### config.mk
export PLATFORM = asap7
export DESIGN_NAME = lsu_ctrl
export DESIGN_NICKNAME = d
export VERILOG_FILES = /design/src/rtl/rv_pkg.sv /design/src/rtl/lsu_align.sv /design/src/rtl/lsu_ctrl.sv
export SDC_FILE = /design/constraint.sdc
export NUM_CORES = 1
export LEC_CHECK = 0
export ABC_AREA = 1
export BUFFER_PORTS_ARGS = -buffer_cell BUFx2_ASAP7_75t_R
export CAP_MARGIN = 5
export CORE_MARGIN = 1
export CORE_UTILIZATION = 45
export CORNER = BC
export CTS_CLUSTER_SIZE = 40
export DETAILED_ROUTE_END_ITERATION = 10
export GPL_TIMING_DRIVEN = 0
export PLACE_DENSITY = 0.71
export REMOVE_ABC_BUFFERS = 1
export SETUP_SLACK_MARGIN = 15.0
export SLEW_MARGIN = 20
export SYNTH_ARGS = -nofsm -noshare
export SYNTH_HDL_FRONTEND = slang
export SYNTH_SLANG_ARGS = --single-unit
### constraint.sdc
# times in ps, capacitances in fF
create_clock -name i_clk -period 600 [get_ports i_clk]
set_input_delay 150 -clock i_clk [delete_from_list [all_inputs] [get_ports i_clk]]
set_output_delay 150 -clock i_clk [all_outputs]
set_load 0.5 [all_outputs]
### src/rtl/rv_pkg.sv
`default_nettype none
// ============================================================================
//  Module      : rv_pkg
//  Description : Shared types and constants for the load/store unit:
//                FSM state enum, load-type codes and access-size decode.
//  Revision    : 1.0 - initial release
// ============================================================================
package rv_pkg;

    // Load/store unit controller states
    typedef enum logic [1:0] {
        ST_IDLE = 2'd0,
        ST_REQ  = 2'd1,
        ST_WAIT = 2'd2,
        ST_DONE = 2'd3
    } lsu_state_e;

    // Load-type codes as produced by the decoder
    localparam logic [3:0] LT_BYTE = 4'b0001;
    localparam logic [3:0] LT_HALF = 4'b0011;
    localparam logic [3:0] LT_WORD = 4'b1111;

    // Internal access-size classification
    typedef enum logic [1:0] {
        SZ_BYTE = 2'd0,
        SZ_HALF = 2'd1,
        SZ_WORD = 2'd2
    } lsu_size_e;

    // Any load-type code that is not byte or half is treated as a word access
    function automatic lsu_size_e decode_size(input logic [3:0] load_type);
        lsu_size_e size;
        case (load_type)
            LT_BYTE: size = SZ_BYTE;
            LT_HALF: size = SZ_HALF;
            default: size = SZ_WORD;
        endcase
        return size;
    endfunction

endpackage
`default_nettype wire

### src/rtl/lsu_align.sv
`default_nettype none
// ============================================================================
//  Module      : lsu_align
//  Description : Purely combinational lane logic for the LSU: byte enables,
//                store-data lane replication, misalignment detection and
//                load-data extraction with sign/zero extension.
//  Revision    : 1.0 - initial release
// ============================================================================
module lsu_align
    import rv_pkg::*;
(
    input  logic [1:0]  i_offset,
    input  logic [3:0]  i_load_type,
    input  logic        i_load_signed,
    input  logic [31:0] i_wdata,
    input  logic [31:0] i_rdata,
    output logic [3:0]  o_be,
    output logic [31:0] o_wdata,
    output logic        o_misalign,
    output logic [31:0] o_rdata
);

    lsu_size_e   w_size;
    logic [31:0] w_shifted;

    // Lane selection and extension, keyed on access size and byte offset
    always_comb begin
        w_size     = decode_size(i_load_type);
        w_shifted  = i_rdata >> {i_offset, 3'b000};
        o_be       = 4'b1111;
        o_wdata    = i_wdata;
        o_misalign = 1'b0;
        o_rdata    = w_shifted;
        case (w_size)
            SZ_BYTE: begin
                o_be    = 4'b0001 << i_offset;
                o_wdata = {4{i_wdata[7:0]}};
                o_rdata = {{24{i_load_signed & w_shifted[7]}}, w_shifted[7:0]};
            end
            SZ_HALF: begin
                o_be       = 4'b0011 << {i_offset[1], 1'b0};
                o_wdata    = {2{i_wdata[15:0]}};
                o_misalign = i_offset[0];
                o_rdata    = {{16{i_load_signed & w_shifted[15]}}, w_shifted[15:0]};
            end
            default: begin
                o_be       = 4'b1111;
                o_wdata    = i_wdata;
                o_misalign = |i_offset;
                o_rdata    = w_shifted;
            end
        endcase
    end

endmodule
`default_nettype wire

### src/rtl/lsu_ctrl.sv
`default_nettype none
// ============================================================================
//  Module      : lsu_ctrl
//  Description : Load/store unit controller. Accepts one load or store from
//                the core, performs it on a req/gnt/rvalid bus, stalls the
//                core meanwhile and signals completion with a one-cycle pulse.
//                Optional bus timeout enabled by defining LSU_TIMEOUT_EN.
//  Revision    : 1.0 - initial release
// ============================================================================
module lsu_ctrl
    import rv_pkg::*;
#(
    parameter int TIMEOUT_CYCLES = 255
) (
    input  logic        i_clk,
    input  logic        i_reset,
    input  logic        i_mem_req,
    input  logic        i_mem_we,
    input  logic [3:0]  i_load_type,
    input  logic        i_load_signed,
    input  logic [31:0] i_addr,
    input  logic [31:0] i_wdata,
    output logic        o_stall,
    output logic        o_done,
    output logic [31:0] o_rdata,
    output logic        o_misalign,
    output logic        o_bus_err,
    output logic        o_bus_req,
    output logic        o_bus_we,
    output logic [31:0] o_bus_addr,
    output logic [3:0]  o_bus_be,
    output logic [31:0] o_bus_wdata,
    input  logic        i_bus_gnt,
    input  logic        i_bus_rvalid,
    input  logic [31:0] i_bus_rdata
);

    if (TIMEOUT_CYCLES < 1) begin : g_cfg_check
        $error("lsu_ctrl: TIMEOUT_CYCLES must be at least 1");
    end

    lsu_state_e  r_state;
    logic [31:0] r_addr;
    logic [31:0] r_wdata;
    logic        r_we;
    logic [3:0]  r_type;
    logic        r_signed;
    logic [31:0] r_rdata;
    logic        r_misalign;

    logic        w_in_idle;
    logic [1:0]  w_sel_offset;
    logic [3:0]  w_sel_type;
    logic [3:0]  w_be;
    logic [31:0] w_lane_wdata;
    logic        w_misalign;
    logic [31:0] w_load_data;

    // In IDLE the lane logic looks at the incoming request so misalignment can
    // be decided before anything is issued; afterwards it uses the latched access
    always_comb begin
        w_in_idle    = (r_state == ST_IDLE);
        w_sel_offset = w_in_idle ? i_addr[1:0] : r_addr[1:0];
        w_sel_type   = w_in_idle ? i_load_type : r_type;
    end

    lsu_align u_align (
        .i_offset      (w_sel_offset),
        .i_load_type   (w_sel_type),
        .i_load_signed (r_signed),
        .i_wdata       (r_wdata),
        .i_rdata       (i_bus_rdata),
        .o_be          (w_be),
        .o_wdata       (w_lane_wdata),
        .o_misalign    (w_misalign),
        .o_rdata       (w_load_data)
    );

`ifdef LSU_TIMEOUT_EN
    localparam int C_CNT_W = (TIMEOUT_CYCLES > 1) ? $clog2(TIMEOUT_CYCLES) : 1;
    localparam logic [C_CNT_W-1:0] C_CNT_LAST = C_CNT_W'(TIMEOUT_CYCLES - 1);

    logic [C_CNT_W-1:0] r_cnt;
    logic               r_bus_err;
    logic               w_busy;
    logic               w_complete;
    logic               w_timeout;
    logic               w_leaving;

    // A bus completion takes priority over a timeout landing on the same cycle
    always_comb begin
        w_busy     = (r_state == ST_REQ) || (r_state == ST_WAIT);
        w_complete = ((r_state == ST_REQ) && i_bus_gnt && (r_we || i_bus_rvalid)) ||
                     ((r_state == ST_WAIT) && i_bus_rvalid);
        w_timeout  = w_busy && (r_cnt == C_CNT_LAST);
        w_leaving  = w_busy && (w_complete || w_timeout);
    end

    // Bus-wait counter: runs across REQ and WAIT, cleared whenever they are left
    always_ff @(posedge i_clk or posedge i_reset) begin
        if (i_reset) begin
            r_cnt <= '0;
        end else if (w_busy && !w_leaving) begin
            r_cnt <= r_cnt + C_CNT_W'(1);
        end else begin
            r_cnt <= '0;
        end
    end

    assign o_bus_err = r_bus_err;
`else
    assign o_bus_err = 1'b0;
`endif

    // Transaction FSM with latched request and registered completion status
    always_ff @(posedge i_clk or posedge i_reset) begin
        if (i_reset) begin
            r_state    <= ST_IDLE;
            r_addr     <= '0;
            r_wdata    <= '0;
            r_we       <= 1'b0;
            r_type     <= '0;
            r_signed   <= 1'b0;
            r_rdata    <= '0;
            r_misalign <= 1'b0;
`ifdef LSU_TIMEOUT_EN
            r_bus_err  <= 1'b0;
`endif
        end else begin
            case (r_state)
                ST_IDLE: begin
                    if (i_mem_req) begin
                        r_addr   <= i_addr;
                        r_wdata  <= i_wdata;
                        r_we     <= i_mem_we;
                        r_type   <= i_load_type;
                        r_signed <= i_load_signed;
                        if (w_misalign) begin
                            r_misalign <= 1'b1;
                            r_rdata    <= '0;
                            r_state    <= ST_DONE;
                        end else begin
                            r_state    <= ST_REQ;
                        end
                    end
                end
                ST_REQ: begin
                    if (i_bus_gnt && (r_we || i_bus_rvalid)) begin
                        if (!r_we) begin
                            r_rdata <= w_load_data;
                        end
                        r_state <= ST_DONE;
                    end
`ifdef LSU_TIMEOUT_EN
                    else if (w_timeout) begin
                        r_bus_err <= 1'b1;
                        r_rdata   <= '0;
                        r_state   <= ST_DONE;
                    end
`endif
                    else if (i_bus_gnt) begin
                        r_state <= ST_WAIT;
                    end
                end
                ST_WAIT: begin
                    if (i_bus_rvalid) begin
                        r_rdata <= w_load_data;
                        r_state <= ST_DONE;
                    end
`ifdef LSU_TIMEOUT_EN
                    else if (w_timeout) begin
                        r_bus_err <= 1'b1;
                        r_rdata   <= '0;
                        r_state   <= ST_DONE;
                    end
`endif
                end
                default: begin
                    r_misalign <= 1'b0;
`ifdef LSU_TIMEOUT_EN
                    r_bus_err  <= 1'b0;
`endif
                    r_state    <= ST_IDLE;
                end
            endcase
        end
    end

    // Core-side handshake; the stall must react to i_mem_req in the same cycle
    always_comb begin
        o_stall    = (w_in_idle && i_mem_req) ||
                     (r_state == ST_REQ) || (r_state == ST_WAIT);
        o_done     = (r_state == ST_DONE);
        o_misalign = r_misalign;
        o_rdata    = r_rdata;
    end

    // Bus-side request; all bus fields are zero when no request is outstanding
    always_comb begin
        o_bus_req   = (r_state == ST_REQ);
        o_bus_we    = o_bus_req && r_we;
        o_bus_addr  = o_bus_req ? {r_addr[31:2], 2'b00} : 32'd0;
        o_bus_be    = o_bus_req ? w_be : 4'd0;
        o_bus_wdata = o_bus_req ? w_lane_wdata : 32'd0;
    end

endmodule
`default_nettype wire

### asap7_excerpts/config.mk
# From asap7/config.mk (excerpt)
# A value set with ?= is a default, which the design's own settings replace.
export DONT_USE_CELLS          = *x1p*_ASAP7* *xp*_ASAP7*
export DONT_USE_CELLS          += SDF* ICG*
export PLACE_DENSITY ?= 0.60
export MIN_ROUTING_LAYER       ?= M2
export MIN_CLK_ROUTING_LAYER   ?= M4
export MAX_ROUTING_LAYER       ?= M7
### asap7_excerpts/tech.lef
# From asap7/lef/asap7_tech_1x_201209.lef (excerpt)
LAYER M2
  TYPE ROUTING ;
  DIRECTION HORIZONTAL ;
  WIDTH 0.018 ;
  PITCH 0.045 0.036 ;
END M2
LAYER M3
  TYPE ROUTING ;
  DIRECTION VERTICAL ;
  PITCH 0.036 ;
  WIDTH 0.018 ;
END M3
LAYER M4
  TYPE ROUTING ;
  DIRECTION HORIZONTAL ;
  PITCH 0.048 ;
  WIDTH 0.024 ;
END M4
LAYER M5
  TYPE ROUTING ;
  DIRECTION VERTICAL ;
  PITCH 0.048 ;
  WIDTH 0.024 ;
END M5
LAYER M6
  TYPE ROUTING ;
  DIRECTION HORIZONTAL ;
  PITCH 0.064 ;
  WIDTH 0.032 ;
END M6
LAYER M7
  TYPE ROUTING ;
  DIRECTION VERTICAL ;
  PITCH 0.064 ;
  WIDTH 0.032 ;
  TYPE ROUTING ;
  DIRECTION VERTICAL ;
END M7
# From asap7/lef/asap7sc7p5t_28_R_1x_220121a.lef (excerpt)
SITE asap7sc7p5t
  CLASS CORE ;
  SIZE 0.054 BY 0.270 ;
END asap7sc7p5t
### asap7_excerpts/setRC.tcl
# From asap7/setRC.tcl (excerpt)
# kohm/um and fF/um, for estimates until the routed wires are extracted.
set_layer_rc -layer M2 -resistance 4.62311E-02 -capacitance 1.84542E-01
set_layer_rc -layer M3 -resistance 3.63251E-02 -capacitance 1.53955E-01
set_layer_rc -layer M4 -resistance 2.03083E-02 -capacitance 1.89434E-01
set_layer_rc -layer M5 -resistance 1.93005E-02 -capacitance 1.71593E-01
set_layer_rc -layer M6 -resistance 1.18619E-02 -capacitance 1.76146E-01
set_layer_rc -layer M7 -resistance 1.25311E-02 -capacitance 1.47030E-01
set_wire_rc -signal -resistance 3.23151E-02 -capacitance 1.73323E-01
set_wire_rc -clock -resistance 5.13971E-02 -capacitance 1.44549E-01
### asap7_excerpts/cells.lib
/* Excerpt of the cell library that the flow read, with its values unchanged. Cells: for some kinds
   of gate, the type with the most instances after synthesis (run 1). It also covers part of the
   worst setup path after synthesis (run 1). Delay tables are given for some arcs of that path, cut
   to the rows and columns near its slews and loads. Further tables are examples, with their first
   few index points only. Units and nominal conditions, the same in each file, are given once.
   Everything else is left out. */
/* asap7/lib/NLDM/asap7sc7p5t_AO_RVT_FF_nldm_211120.lib.gz */
library (asap7sc7p5t_AO_RVT_FF_nldm_211120) {
  delay_model : table_lookup;
  capacitive_load_unit (1,ff);
  leakage_power_unit : "1pW";
  time_unit : "1ps";
  voltage_unit : "1V";
  nom_temperature : 0;
  nom_voltage : 0.77;
  operating_conditions (PVT_0P77V_0C) {
    process : 1;
    temperature : 0;
    voltage : 0.77;
  }
  lu_table_template (delay_template_7x7_x1) {
    variable_1 : input_net_transition;
    variable_2 : total_output_net_capacitance;
  }
  cell (AO21x1_ASAP7_75t_R) {
    area : 0.08748;
    pin (Y) {
      direction : output;
      function : "(A1 * A2) + (B)";
      timing () {
        related_pin : "A2";
        timing_sense : positive_unate;
        timing_type : combinational;
        cell_fall (delay_template_7x7_x1) {
          index_1 ("20, 40");
          index_2 ("0.72, 1.44, 2.88");
          values ( \
            "17.4909, 19.6835, 23.4778", \
            "21.1703, 23.4258, 27.2584" \
          );
        }
      }
    }
    pin (A1) {
      direction : input;
      capacitance : 0.620008;
    }
    pin (A2) {
      direction : input;
      capacitance : 0.634173;
    }
    pin (B) {
      direction : input;
      capacitance : 0.634463;
    }
  }
}
/* asap7/lib/NLDM/asap7sc7p5t_INVBUF_RVT_FF_nldm_220122.lib.gz */
library (asap7sc7p5t_INVBUF_RVT_FF_nldm_211120) {
  lu_table_template (delay_template_7x7_x1) {
    variable_1 : input_net_transition;
    variable_2 : total_output_net_capacitance;
  }
  cell (BUFx2_ASAP7_75t_R) {
    area : 0.0729;
    pin (Y) {
      direction : output;
      function : "A";
      timing () {
        related_pin : "A";
        timing_sense : positive_unate;
        timing_type : combinational;
        cell_fall (delay_template_7x7_x1) {
          index_1 ("20, 40");
          index_2 ("2.88, 5.76, 11.52");
          values ( \
            "20.3794, 24.1683, 31.066", \
            "25.2633, 29.1814, 36.1697" \
          );
        }
      }
    }
    pin (A) {
      direction : input;
      capacitance : 0.577042;
    }
  }
  cell (INVx1_ASAP7_75t_R) {
    area : 0.04374;
    leakage_power () {
      value : 32.6162;
    }
    pin (Y) {
      direction : output;
      function : "!A";
    }
    pin (A) {
      direction : input;
      capacitance : 0.683716;
    }
  }
}
/* asap7/lib/NLDM/asap7sc7p5t_OA_RVT_FF_nldm_211120.lib.gz */
library (asap7sc7p5t_OA_RVT_FF_nldm_211120) {
  lu_table_template (delay_template_7x7_x1) {
    variable_1 : input_net_transition;
    variable_2 : total_output_net_capacitance;
  }
  cell (OA21x2_ASAP7_75t_R) {
    area : 0.10206;
    leakage_power () {
      value : 118.393;
    }
    pin (Y) {
      direction : output;
      function : "(A1 * B) + (A2 * B)";
    }
    pin (A1) {
      direction : input;
      capacitance : 0.618357;
    }
    pin (A2) {
      direction : input;
      capacitance : 0.64849;
    }
    pin (B) {
      direction : input;
      capacitance : 0.636321;
    }
  }
  cell (OAI21x1_ASAP7_75t_R) {
    area : 0.11664;
    pin (Y) {
      direction : output;
      function : "(!A1 * !A2) + (!B)";
      timing () {
        related_pin : "A2";
        timing_sense : negative_unate;
        timing_type : combinational;
        cell_fall (delay_template_7x7_x1) {
          index_1 ("10, 20, 40");
          index_2 ("0.72, 1.44");
          values ( \
            "7.03989, 8.62288", \
            "8.36556, 10.1542", \
            "10.1684, 12.3779" \
          );
        }
      }
    }
    pin (A1) {
      direction : input;
      capacitance : 1.23921;
    }
    pin (A2) {
      direction : input;
      capacitance : 1.07892;
    }
    pin (B) {
      direction : input;
      capacitance : 1.37889;
    }
  }
}
/* asap7/lib/NLDM/asap7sc7p5t_SIMPLE_RVT_FF_nldm_211120.lib.gz */
library (asap7sc7p5t_SIMPLE_RVT_FF_nldm_250407) {
  lu_table_template (delay_template_7x7) {
    variable_1 : input_net_transition;
    variable_2 : total_output_net_capacitance;
  }
  power_lut_template (power_template_7x7) {
    variable_1 : input_transition_time;
    variable_2 : total_output_net_capacitance;
  }
  cell (AND2x2_ASAP7_75t_R) {
    area : 0.08748;
    pin (Y) {
      direction : output;
      function : "(A * B)";
      timing () {
        related_pin : "A";
        timing_sense : positive_unate;
        timing_type : combinational;
        cell_fall (delay_template_7x7) {
          index_1 ("5, 10, 20");
          index_2 ("1.44, 2.88");
          values ( \
            "14.7889, 17.0451", \
            "16.4898, 18.7461", \
            "19.8157, 22.0731" \
          );
        }
      }
    }
    pin (A) {
      direction : input;
      capacitance : 0.565527;
    }
    pin (B) {
      direction : input;
      capacitance : 0.577011;
    }
  }
  cell (NAND2x1_ASAP7_75t_R) {
    area : 0.08748;
    cell_leakage_power : 73.0228;
    leakage_power () {
      value : 73.0228;
    }
    pin (Y) {
      direction : output;
      function : "(!A) + (!B)";
      internal_power () {
        related_pin : "B";
        rise_power (power_template_7x7) {
          index_1 ("5, 10, 20");
          index_2 ("0.72, 1.44, 2.88");
          values ( \
            "0.258992, 0.283162, 0.305277", \
            "0.236216, 0.257186, 0.281577", \
            "0.228164, 0.240709, 0.257539" \
          );
        }
      }
    }
    pin (A) {
      direction : input;
      capacitance : 1.07898;
    }
    pin (B) {
      direction : input;
      capacitance : 1.08055;
    }
  }
  cell (NOR2x1_ASAP7_75t_R) {
    area : 0.08748;
    cell_leakage_power : 45.8729;
    leakage_power () {
      value : 45.8729;
    }
    pin (Y) {
      direction : output;
      function : "(!A * !B)";
    }
    pin (A) {
      direction : input;
      capacitance : 1.08944;
    }
    pin (B) {
      direction : input;
      capacitance : 1.10419;
    }
  }
}
/* asap7/lib/NLDM/asap7sc7p5t_SEQ_RVT_FF_nldm_220123.lib */
library (asap7sc7p5t_SEQ_RVT_FF_nldm_220123) {
  power_lut_template (passive_power_template_7x1) {
    variable_1 : input_transition_time;
  }
  cell (DFFASRHQNx1_ASAP7_75t_R) {
    area : 0.37908;
    leakage_power () {
      value : 190.671;
    }
    pin (QN) {
      direction : output;
      function : "IQN";
    }
    pin (CLK) {
      direction : input;
      capacitance : 0.503152;
      internal_power () {
        when : "(!D * !RESETN * !SETN * !QN)";
        rise_power (passive_power_template_7x1) {
          index_1 ("5, 10");
          values ( \
            "0.3345, 0.32966" \
          );
        }
      }
    }
    pin (D) {
      direction : input;
      capacitance : 0.623429;
    }
    pin (RESETN) {
      direction : input;
      capacitance : 0.802909;
    }
    pin (SETN) {
      direction : input;
      capacitance : 1.16446;
    }
    ff (IQN,IQNN) {
      clear : "!SETN";
      clocked_on : "CLK";
      next_state : "!D";
      preset : "!RESETN";
    }
  }
}
# Yosys cells after proc, flatten, opt, wreduce, memory -nomap -nowiden
# Index checks and enable logic that the tools add are counted.
# W data, S select, Z words.
# word_totals
inputBits,107
wordCells,66
reg_bits,105
output_inout_bits,106
# op_classes
n_mux,25
shifts,3
n_eq_ne,12
reduce_logical,15
n_bitwise,3
# ops
operator,count
$mux W32,7
$pmux W32 S2,2
$pmux W32 S3,1
$shr A32 B5 Y32,1
$mux W2,6
$mux W4,2
$pmux W4 S2,1
$ne A2 B2 Y1 const B,3
$pmux W2 S3,1
$reduce_and A3 Y1,2
$reduce_and A6 Y1,1
$eq A2 B1 Y1 const B,2
$eq A2 B2 Y1 const B,2
$eq A4 B1 Y1 const B,1
$eq A4 B2 Y1 const B,1
$logic_not A2 Y1,2
$ne A2 B1 Y1 const B,2
$pmux W1 S2,2
$pmux W2 S2,1
$reduce_or A2 Y1,2
$shl A1 B2 Y4 const A,1
$shl A2 B2 Y4 const A,1
$logic_and A1 B1 Y1,3
$logic_or A1 B1 Y1,3
other kinds (6),8

# Depth between registers and ports, before layout
# Gate-level depths: netlist (run 1).
# logic_depth
depth_word,9
ltp_mapped,12
depth_no_buf,10

# By module
# Synthesis (run 1) repeated with hierarchy kept, for this count alone.
# hier_totals
cells_unflattened,902
area_unflattened_um2,113.520
# modules_own_cells
module,instances,cells_per_inst,area_each_um2
lsu_ctrl,1,676,90.221
lsu_align,1,226,23.299

# Least setup slack after synthesis (run 1)
# OpenSTA, ideal clock, no wires.
# synth_timing
path_type,in2out
start,input i_load_type[2]
end,output o_bus_wdata[18]
t_required_ps,450.0
path_stages,9
slack_ps,134.6
t_arrival_ps,315.4
cell_sequence,INVx1 NAND2x1 OAI21x1 NAND2x1 BUFx2 INVx2 BUFx2 AO21x1 AND2x2
# synth_via
elab_chain_cells,6
word_cells_on_any_way,8
cone_classes,3 x eq/ne; 4 x mux; 1 x reduce/logical
# synth_rtl
item,line_no,source
from (decl),lsu_ctrl.sv:19,"input logic [3:0] i_load_type,"
$mux W4 *,lsu_ctrl.sv:64,w_sel_type = w_in_idle ? i_load_type : r_type;
$eq A4 B2 Y1 / $eq A4 B1 Y1 (equally long branches),rv_pkg.sv:33,case (load_type)
$pmux W2 S2 *,rv_pkg.sv:33,
$eq A2 B1 Y1 / $logic_not A2 Y1 (equally long branches),lsu_align.sv:34,case (w_size)
$pmux W32 S2 *,lsu_align.sv:34,
$mux W32 *,lsu_ctrl.sv:204,o_bus_wdata = o_bus_req ? w_lane_wdata : 32'd0;
to (decl),lsu_ctrl.sv:32,"output logic [31:0] o_bus_wdata,"
# Every way passes the cells marked *; elsewhere a longest branch is shown, timed or not.

# Final worst setup path (run 1)
# layout_timing
start,register r_state[0]
end,output o_bus_wdata[11]
# layout_via
elab_chain_cells,7
word_cells_on_any_way,10
cone_classes,4 x eq/ne; 4 x mux; 2 x reduce/logical
# layout_rtl
item,line_no,source
from (decl),lsu_ctrl.sv:42,lsu_state_e r_state;
from (signal assigned),lsu_ctrl.sv:118,r_state <= ST_IDLE;
from (signal assigned),lsu_ctrl.sv:141,r_state <= ST_DONE;
from (signal assigned),lsu_ctrl.sv:143,r_state <= ST_REQ;
$logic_not A2 Y1,lsu_ctrl.sv:62,w_in_idle = (r_state == ST_IDLE);
$mux W4,lsu_ctrl.sv:64,
$eq A4 B2 Y1 / $eq A4 B1 Y1 (equally long branches),rv_pkg.sv:33,
$pmux W2 S2,rv_pkg.sv:33,
$eq A2 B1 Y1 / $logic_not A2 Y1 (equally long branches),lsu_align.sv:34,
$pmux W32 S2,lsu_align.sv:34,
$mux W32 *,lsu_ctrl.sv:204,
# Marks and branches as above.

# Use of the excerpt's cells after synthesis (run 1)
# synth_cells_by_type
lib_cell,count,area_um2
DFFASRHQNx1,105,39.803
NAND2x1,96,8.398
NOR2x1,88,7.698
OA21x2,76,7.757
INVx1,74,3.237
OAI21x1,45,5.249
AO21x1,44,3.849
BUFx2,37,2.697
AND2x2,8,0.700
types not in the excerpt (19),146,18.225
all cells,719,97.613

# Slew, load and delay along the worst setup path after synthesis (run 1)
# OpenSTA, ideal clock, no wires.
# synth_path_start
path_type,in2out
input_arrival_ps,150.0
# synth_arcs
lib_cell,pins,edge_in_out,in_slew_ps,output_load_fF,cell_delay_ps,out_arrival_ps
INVx1,A to Y,rise to fall,0.0,2.17,6.5,156.5
NAND2x1,B to Y,fall to rise,11.3,2.18,12.4,168.8
OAI21x1,A2 to Y,rise to fall,17.5,1.05,8.8,177.7
NAND2x1,A to Y,fall to rise,11.1,6.24,24.7,202.3
BUFx2,A to Y,rise to rise,42.2,9.47,32.6,234.9
INVx2,A to Y,rise to fall,31.4,9.56,21.7,256.7
BUFx2,A to Y,fall to fall,29.2,6.85,27.8,284.5
AO21x1,A2 to Y,fall to fall,20.4,0.55,17.1,301.5
AND2x2,A to Y,fall to fall,6.7,0.50,13.9,315.4
# synth_capture
t_arrival_ps,315.4
t_required_ps,450.0
slack_ps,134.6

==> flow_metrics.env, run 1 <==
export IMPL_root_buffer="BUFx4"
export IMPL_switching_share_pct=45.96
export IMPL_drive_above_1_share_pct=37.23
export IMPL_leakagePower_nw=63.70
export IMPL_crit_type="flip-flop to output pin"
export IMPL_globalRouteOverflowTotal=0
export IMPL_yosys_area_share_simple_pct=27.45
export IMPL_setup_violations=0
export IMPL_p_switching_mw=0.8569
export IMPL_cap_viol_max_count=0
export IMPL_rrSetupSlack_ps=220
export IMPL_p_per_area_mw_per_mm2=15260
export IMPL_reg2reg_depth=10
export IMPL_numCtsBuffers=9
export IMPL_final_cell_mix="BUFx2, DFFASRHQNx1, TIEHIx1"
export IMPL_slowest_stage="DFFASRHQNx1"
export IMPL_num_antenna_cells=0
export IMPL_row_count=54
export IMPL_die_h_um=16.73
export IMPL_crit_family="simple AND/OR/NAND/NOR gates"
export IMPL_p_comb_share_pct=65.7
export IMPL_final_max_slew_viol_count=0
export IMPL_cp_endpoint="o_bus_wdata[11]"
export IMPL_syn_avg_cell_area_um2=0.1358
export IMPL_synth_distinct_cells=28
export IMPL_cp_num_buf_inv=3
export IMPL_ant_nets=0
export IMPL_r2r_end="o_rdata[12]$_DFFE_PP0P_"
export IMPL_crit_required_ps=450
export IMPL_post_place_ws_ps=66.93
export IMPL_place_congestion=0.5482
export IMPL_synth_seq_area_share_pct=40.78
export IMPL_final_area_um2=122.2
export IMPL_synth_xor_area_share_pct=0
export IMPL_synth_comb_area_leader="simple AND/OR/NAND/NOR gates"
export IMPL_startpoint="r_state[0]$_DFFE_PP0P_"
export IMPL_fin_skew_ps=5.456
export IMPL_final_common_cell="BUFx2"
export IMPL_path_max_fanout=22
export IMPL_start_kind="flip-flop"
export IMPL_grt_pass1_wl_um=3549
export IMPL_finalHoldViolations=0
export IMPL_clkTransAtPathRegs_ps=26
export IMPL_synth_cell_area_um2=97.61
export IMPL_area_delta_synth_final_pct=25.15
export IMPL_vias=7371
export IMPL_fmax_mhz=1797
export IMPL_path_cells="NAND2x2 > INVx3 > OAI21x1 > NAND2x1 > NOR2x2 > INVx3 > NAND2x1 > AOI21x1 > BUFx2"
export IMPL_first_pass_iters=3
export IMPL_layout_setup_ws_ps=43.56
export IMPL_hold_class="flip-flop to flip-flop"
export IMPL_die_w_um=16.73
export IMPL_synth_compound_area_share_pct=23.39
export IMPL_yosysWarnings=1
export IMPL_htreeDepth=3
export IMPL_status="finished clean"
export IMPL_grt_max_degree=45
export IMPL_tightest_slew_ps=180.5
export IMPL_wl_per_cell_um=2.022
export IMPL_internal_power_mw=1.008
export IMPL_clockBufferDepth=2
export IMPL_peakVddDrop_v=0.004371
export IMPL_routed_wl_um=2277
export IMPL_worst_path_stages=9
export IMPL_clkPwrFrac_pct=8.1
export IMPL_io_pins=213
export IMPL_seqPwrFrac_pct=26.2
export IMPL_start_util_pct=45.58
export IMPL_grt_pass1_vias=6722
export IMPL_cts_resized_gates=0
export IMPL_crit_arrival_ps=406
export IMPL_fin_tns_setup_ps=0
export IMPL_slew_headroom_pct=43.61
export IMPL_port_buffers=209
export IMPL_numClockSinks=105
export IMPL_cts_tree="done"
export IMPL_ys_ff_latch=105
export IMPL_period_share_pct=92.74
export IMPL_via_per_inst=6.546
export IMPL_cpPeakStageDelay_ps=80
export IMPL_dieArea_um2=279.8
export IMPL_drtIter0Drc=203
export IMPL_r2r_start="r_state[0]$_DFFE_PP0P_"
export IMPL_drcViolationCount=0
export IMPL_track_usage_pct=9.882
export IMPL_fin_crit_ps=556.4
export IMPL_worstSetupEndpointType="output pin"
export IMPL_nNetsFinal=1120
export IMPL_dp_hpwl_um=1683
export IMPL_coreArea_um2=214.2
export IMPL_placed_area_um2=119.6
export IMPL_synth_cells=719
export IMPL_rsz0062_at_grt="false"
export IMPL_insertion_delay_ps=53
export IMPL_synthAdderAreaFrac_pct=0
## cells in the mapped netlist
cell         count  area (um^2)
AOI22x1          4       0.5832
NAND3x2          1       0.2916
NAND2x1         96        8.398
TIEHIx1          1      0.04374
INVx3            4       0.2916
AOI21x1         26        3.033
AND2x2           8       0.6998
BUFx3            1      0.08748
OA21x2          76        7.757
NOR2x1          88        7.698
AO32x1           1       0.1166
OAI21x1         45        5.249
BUFx2           37        2.697
AO21x1          44        3.849
NOR3x1           2       0.3208
DFFASRHQNx1    105        39.80
BUFx12f          3       0.7873
NAND3x1          4       0.6415
INVx2            2       0.1166
NOR2x2           1       0.1458
TIELOx1          1      0.04374
AOI211x1         7        1.225
NAND2x2         35        5.103
OA22x2           7        1.021
AND3x1          39        3.412
BUFx6f           6       0.8748
OR2x2            1      0.08748
INVx1           74        3.237
## cells by family (layout without fill, tap and decap cells)
logic type | Yosys count | after routing
buffers and inverters | 127 | 320
AO/OA/AOI/OAI | 210 | 210
other | 2 | 108
AND/OR/NAND/NOR | 275 | 275
flip-flops | 105 | 105
## stage by stage
stage,cells,utilization [%],total power [mW],hold slack [ps]
global route,1126,57.05,1.940,40.21
CTS,1121,56.82,1.865,38.72
detailed placement,1105,55.83,1.716,38.23
finish,1126,57.05,1.865,38.42
floorplan,778,-,1.458,36.90
global placement,1095,54.26,1.719,38.17
## per-layer routing
layer / GRT usage (%) / wire, um / up-vias
M3: 17.70 / 1002 / 509
M1: - / - / 2785
M5: 3.385 / 116 / 2
M4: 4.728 / 310 / 111
M2: 23.22 / 847 / 3964
M6: 0 / 0 / 0
M7: 0 / 0 / -
## state kept, by name (all words and copies together), names as in the netlist
signal and cells:
r_wdata 32, o_rdata 32, r_we 1, r_signed 1, r_state 2, r_type 4, o_misalign 1, r_addr 32
## layout make-up
class | instances | area (um^2)
Sequential cell | 105 | 39.80
Multi-Input combinational cell | 485 | 49.82
Timing Repair Buffer | 224 | 18.88
Inverter | 80 | 3.689
Clock inverter | 6 | 1.108
Tap cell | 108 | 3.149
Fill cell | 1224 | 91.99
Tie cell | 108 | 4.724
Clock buffer | 10 | 0.9914
## worst min path at each step
stage	startpoint	slack [ps]	cells after the start	endpoint
2_1_floorplan	o_misalign$_DFFE_PP0P_	37	1	o_misalign$_DFFE_PP0P_
3_3_place_gp	o_misalign$_DFFE_PP0P_	38	1	o_misalign$_DFFE_PP0P_
3_5_place_dp	o_misalign$_DFFE_PP0P_	38	1	o_misalign$_DFFE_PP0P_
4_1_cts	o_misalign$_DFFE_PP0P_	39	1	o_misalign$_DFFE_PP0P_
5_1_grt	o_misalign$_DFFE_PP0P_	40	1	o_misalign$_DFFE_PP0P_
6_report	o_misalign$_DFFE_PP0P_	38	1	o_misalign$_DFFE_PP0P_
## repair_timing
action / CTS / global route
setup buffers: 0 / 5
hold buffers: 0 / 0
hold endpoints to repair: 0 / 0
endpoints found under the setup margin: 0 / 8
## power groups by stage
stage,logic (mW),clock network [mW],registers (mW)
3_3_place_gp,1.21,0,0.508
2_1_floorplan,0.958,0,0.500
3_5_place_dp,1.21,0,0.506
4_1_cts,1.21,0.155,0.498
6_report,1.23,0.151,0.488
5_1_grt,1.28,0.161,0.494
(Power assumes the default switching activity.)
==> inputs of run 2 (changes only) <==
- CORE_UTILIZATION: 45 -> 58
- PLACE_DENSITY: 0.71 -> 0.88
==> run 2 against run 1 <==
Compared with the run above: cell count decreased by 1.8%; clock skew decreased by 1.9 ps; register-to-register slack got worse by 56 ps; sequential power increased by 2%; non-clock buffer count decreased by 5; fmax decreased by 1.4%; core utilization increased by 17 points; critical path depth unchanged; clock power about the same; critical endpoint is now o_bus_wdata[10]; largest cell class unchanged; largest power group unchanged.
==> flow_metrics.env, run 2 (same netlist as run 1, synthesis figures left out) <==
export IMPL_holdPathEnd="o_misalign$_DFFE_PP0P_"
export IMPL_via_per_inst=6.813
export IMPL_r2r_start="r_state[1]$_DFFE_PP0P_"
export IMPL_reg2reg_depth=11
export IMPL_root_buffer="BUFx4"
export IMPL_p_switching_mw=0.8456
export IMPL_final_cell_mix="BUFx2, DFFASRHQNx1, TIEHIx1"
export IMPL_coreArea_um2=163.8
export IMPL_wl_per_cell_um=2.006
export IMPL_numCtsBuffers=9
export IMPL_vias=7535
export IMPL_final_core_util_pct=73.78
export IMPL_port_buffers=209
export IMPL_status="finished clean"
export IMPL_cap_viol_max_count=0
export IMPL_drive_above_1_share_pct=36.86
export IMPL_hold_class="flip-flop to flip-flop"
export IMPL_tightest_slew_ps=180.2
export IMPL_clkPwrFrac_pct=8.0
export IMPL_drtIter0Drc=264
export IMPL_rsz0062_at_grt="false"
export IMPL_cts_resized_gates=0
export IMPL_die_h_um=14.97
export IMPL_cpPeakStageDelay_ps=98
export IMPL_numClockSinks=105
export IMPL_power_total_mw=1.856
export IMPL_first_pass_iters=3
export IMPL_crit_arrival_ps=415
export IMPL_fin_tns_setup_ps=0
export IMPL_die_w_um=14.97
export IMPL_start_util_pct=59.60
export IMPL_globalRouteOverflowTotal=0
export IMPL_crit_type="flip-flop to output pin"
export IMPL_io_pins=213
export IMPL_p_per_area_mw_per_mm2=15360
export IMPL_peakVddDrop_v=0.003882
export IMPL_p_comb_share_pct=65.0
export IMPL_seqPwrFrac_pct=26.9
export IMPL_path_max_fanout=22
export IMPL_cts_tree="done"
export IMPL_place_congestion=0.5975
export IMPL_internal_power_mw=1.010
export IMPL_period_share_pct=94.08
export IMPL_rrSetupSlack_ps=164
export IMPL_fmax_mhz=1771
export IMPL_fin_skew_ps=3.530
export IMPL_insertion_delay_ps=50
export IMPL_htreeDepth=3
export IMPL_final_cells=1106
export IMPL_switching_share_pct=45.56
export IMPL_dp_hpwl_um=1681
export IMPL_crit_family="simple AND/OR/NAND/NOR gates"
export IMPL_dieArea_um2=224.2
export IMPL_nNetsFinal=1115
export IMPL_cts_setup_buffers=0
export IMPL_path_cells="NAND2x2 > INVx3 > OAI21x1 > NAND2x1 > NOR2x2 > INVx3 > NAND2x1 > AOI21x1 > BUFx2"
export IMPL_crit_required_ps=450
export IMPL_grt_pass1_vias=6975
export IMPL_area_delta_synth_final_pct=23.79
export IMPL_leakagePower_nw=63.35
export IMPL_clockBufferDepth=2
export IMPL_hold_depth=1
export IMPL_grt_max_degree=48
export IMPL_slowest_stage="DFFASRHQNx1"
export IMPL_drcViolationCount=0
export IMPL_fin_crit_ps=564.5
export IMPL_setup_violations=0
export IMPL_track_usage_pct=12.04
export IMPL_r2r_end="o_rdata[30]$_DFFE_PP0P_"
export IMPL_hp_start="o_misalign$_DFFE_PP0P_"
export IMPL_fin_hold_ws_ps=38.60
export IMPL_start_kind="flip-flop"
export IMPL_grt_pass1_wl_um=3467
export IMPL_slew_headroom_pct=43.68
export IMPL_final_max_slew_viol_count=0
export IMPL_clkTransAtPathRegs_ps=23
export IMPL_dp_cells=1089
export IMPL_ant_nets=0
export IMPL_hold_buffers=0
export IMPL_row_count=47
export IMPL_worstSetupEndpointType="output pin"
export IMPL_final_common_cell="BUFx2"
export IMPL_cp_num_buf_inv=3
export IMPL_num_antenna_cells=0
export IMPL_finalHoldViolations=0
export IMPL_routed_wl_um=2219
[run 2: worst max-delay path by stage]
| stage | startpoint | to | slack (ps) | cells after the start |
|---|---|---|---|---|
| after floorplan | r_state[1]$_DFFE_PP0P_ | o_stall | 7 | 4 |
| after global placement | i_mem_req | o_stall | -100 | 4 |
| after detailed placement | i_load_type[2] | o_bus_wdata[10] | 71 | 10 |
| after CTS | r_state[1]$_DFFE_PP0P_ | o_bus_wdata[10] | 37 | 9 |
| after global routing | r_state[1]$_DFFE_PP0P_ | o_bus_wdata[10] | 20 | 9 |
| final | r_state[1]$_DFFE_PP0P_ | o_bus_wdata[10] | 35 | 9 |
[run 2: cell type report]
type | instances | area [um^2]
timing repair buffer | 219 | 18.39
inverter | 80 | 3.689
clock inverter | 3 | 0.2770
tap | 94 | 2.741
multi-input combinational | 485 | 49.82
clock buffer | 12 | 1.400
tie | 108 | 4.724
sequential | 105 | 39.80
fill | 848 | 42.94
[run 2: power by group through the flow]
stage / combinational [mW] / clock, mW / sequential (mW)
after floorplan: 0.958 / 0 / 0.500
after global placement: 1.20 / 0 / 0.508
after detailed placement: 1.18 / 0 / 0.507
after CTS: 1.18 / 0.150 / 0.499
after global routing: 1.26 / 0.157 / 0.505
final: 1.21 / 0.149 / 0.500
[run 2: metal layers]
metal	vias to the layer above	track usage [%]	wire length [um]
M5	0	4.490	110
M4	120	6.290	355
M3	650	22.54	1027
M6	0	0	0
M2	3991	26.35	726
M7	-	0	0
M1	2774	-	-
[run 2: per-stage QoR]
stage          area (um^2)  worst slack [ps]
2_1_floorplan        97.80             7.173
3_3_place_gp         115.8            -99.67
3_5_place_dp         118.5             71.32
4_1_cts              120.2             36.62
5_1_grt              120.8             20.36
6_report             120.8             35.50
==> inputs of run 3 (changes only) <==
- GPL_TIMING_DRIVEN: 0 -> unset
==> run 3 against run 2 <==
Compared with the run above: first-iteration DRC count fell by 7.6%; register-to-register slack improved by 32 ps; worst hold slack worse by 0.43 ps; critical path depth increased by 1; critical path type unchanged.
==> flow_metrics.env, run 3 (same netlist as run 1, synthesis figures left out) <==
export IMPL_cap_viol_max_count=0
export IMPL_final_core_util_pct=72.51
export IMPL_hold_depth=1
export IMPL_clockBufferDepth=2
export IMPL_dieArea_um2=224.2
export IMPL_cpPeakStageDelay_ps=78
export IMPL_numCtsBuffers=9
export IMPL_p_per_area_mw_per_mm2=15370
export IMPL_rrSetupSlack_ps=195
export IMPL_leakagePower_nw=59.63
export IMPL_start_kind="flip-flop"
export IMPL_path_cells="NAND2x2 > INVx3 > OAI21x1 > NAND2x1 > BUFx3 > INVx2 > NOR2x1 > AO21x1 > AND2x2 > BUFx2"
export IMPL_insertion_delay_ps=50
export IMPL_clkTransAtPathRegs_ps=22
export IMPL_drive_above_1_share_pct=36.70
export IMPL_first_pass_iters=3
export IMPL_io_pins=213
export IMPL_fmax_mhz=1993
export IMPL_wl_per_cell_um=1.995
export IMPL_dp_hpwl_um=1654
export IMPL_r2r_start="r_state[0]$_DFFE_PP0P_"
export IMPL_htreeDepth=3
export IMPL_nNetsFinal=1113
export IMPL_coreArea_um2=163.8
export IMPL_numClockSinks=105
export IMPL_tightest_slew_ps=268.4
export IMPL_r2r_end="o_rdata[6]$_DFFE_PP0P_"
export IMPL_setup_violations=0
export IMPL_die_w_um=14.97
export IMPL_crit_family="buffers and inverters"
export IMPL_final_common_cell="BUFx2"
export IMPL_drcViolationCount=0
export IMPL_slew_headroom_pct=16.13
export IMPL_finalHoldViolations=0
export IMPL_hold_buffers=0
export IMPL_hold_class="flip-flop to flip-flop"
export IMPL_via_per_inst=6.754
export IMPL_crit_arrival_ps=352
export IMPL_fill_cells=869
export IMPL_holdPathEnd="o_misalign$_DFFE_PP0P_"
export IMPL_die_h_um=14.97
export IMPL_fin_skew_ps=3.350
export IMPL_grt_pass1_vias=7038
export IMPL_fin_crit_ps=501.8
export IMPL_status="finished clean"
export IMPL_path_max_fanout=22
export IMPL_hp_start="o_misalign$_DFFE_PP0P_"
export IMPL_row_count=47
export IMPL_cts_resized_gates=0
export IMPL_routed_wl_um=2205
export IMPL_vias=7463
export IMPL_place_congestion=0.5943
export IMPL_num_antenna_cells=0
export IMPL_crit_required_ps=450
export IMPL_drtIter0Drc=244
export IMPL_peakVddDrop_v=0.004678
export IMPL_reg2reg_depth=10
export IMPL_final_max_slew_viol_count=0
export IMPL_ant_nets=0
export IMPL_grt_max_degree=125
export IMPL_cts_tree="done"
export IMPL_cp_num_buf_inv=4
export IMPL_globalRouteOverflowTotal=0
export IMPL_area_delta_synth_final_pct=21.66
export IMPL_port_buffers=209
export IMPL_rsz0062_at_grt="false"
export IMPL_grt_pass1_wl_um=3489
export IMPL_track_usage_pct=12.03
export IMPL_slowest_stage="DFFASRHQNx1"
export IMPL_cts_setup_buffers=0
export IMPL_worstSetupEndpointType="output pin"
export IMPL_start_util_pct=59.60
export IMPL_fin_tns_setup_ps=0
export IMPL_period_share_pct=83.63
export IMPL_crit_type="flip-flop to output pin"
export IMPL_root_buffer="BUFx4"
export IMPL_final_cell_mix="BUFx2, DFFASRHQNx1, TIEHIx1"
## run 3: cell type report
type	instances	area [um^2]	area share, %
inverter	80	3.674	3.094
tie	108	4.724	3.978
clock buffer	14	1.750	1.473
timing repair buffer	217	16.17	13.62
sequential	105	39.80	33.52
multi-input combinational	485	49.69	41.84
tap	94	2.741	2.308
clock inverter	2	0.2041	0.1719
## run 3: metal layers
layer	wire, um	part of all wire [%]	GRT usage [%]	vias up
M3	1018	46	22.50	602
M4	340	15	5.801	114
M1	-	-	-	2772
M5	116	5.3	4.581	0
M7	0	0	0	-
M2	730	33	26.65	3975
M6	0	0	0	0
## run 3: power breakdown
group,total [mW],switching [mW],internal [mW]
Sequential,0.492,0.0783,0.414
Clock,0.164,0.0889,0.0746
Combinational,1.17,0.667,0.502
Total,1.83,0.835,0.991
## run 3: worst max path at each step
stage	startpoint	end	slack, ps	cells past startpoint
4_1_cts	r_state[0]$_DFFE_PP0P_	o_bus_wdata[17]	99	10
6_report	r_state[0]$_DFFE_PP0P_	o_bus_wdata[17]	98	10
3_5_place_dp	i_load_type[2]	o_bus_wdata[17]	115	11
5_1_grt	r_state[0]$_DFFE_PP0P_	o_bus_wdata[17]	84	10
3_3_place_gp	i_load_type[2]	o_bus_wdata[21]	120	11
2_1_floorplan	r_state[1]$_DFFE_PP0P_	o_stall	7	4
## run 3: worst register-to-register path, stage by stage (launching register included)
cell and delay, ps:
DFFASRHQNx1 78, NAND2x2 38, NAND2x1 16, NAND2x2 44
INVx3 45, OAI21x1 22, AOI21x1 20, NAND2x2 57
BUFx6f 39, NAND2x2 26, OAI21x1 7
## run 3: per-stage QoR
stage | instances | total power, mW | setup slack (ps) | hold WS, ps | cell area [um^2]
CTS | 1105 | 1.821 | 98.93 | 38.26 | 118.8
finish | 1105 | 1.825 | 98.22 | 38.17 | 118.8
detailed placement | 1089 | 1.662 | 115.1 | 38.07 | 116.8
global placement | 1089 | 1.650 | 120.1 | 38.13 | 116.8
global route | 1105 | 1.890 | 84.44 | 40.45 | 118.8
floorplan | 778 | 1.458 | 7.173 | 36.90 | 97.80
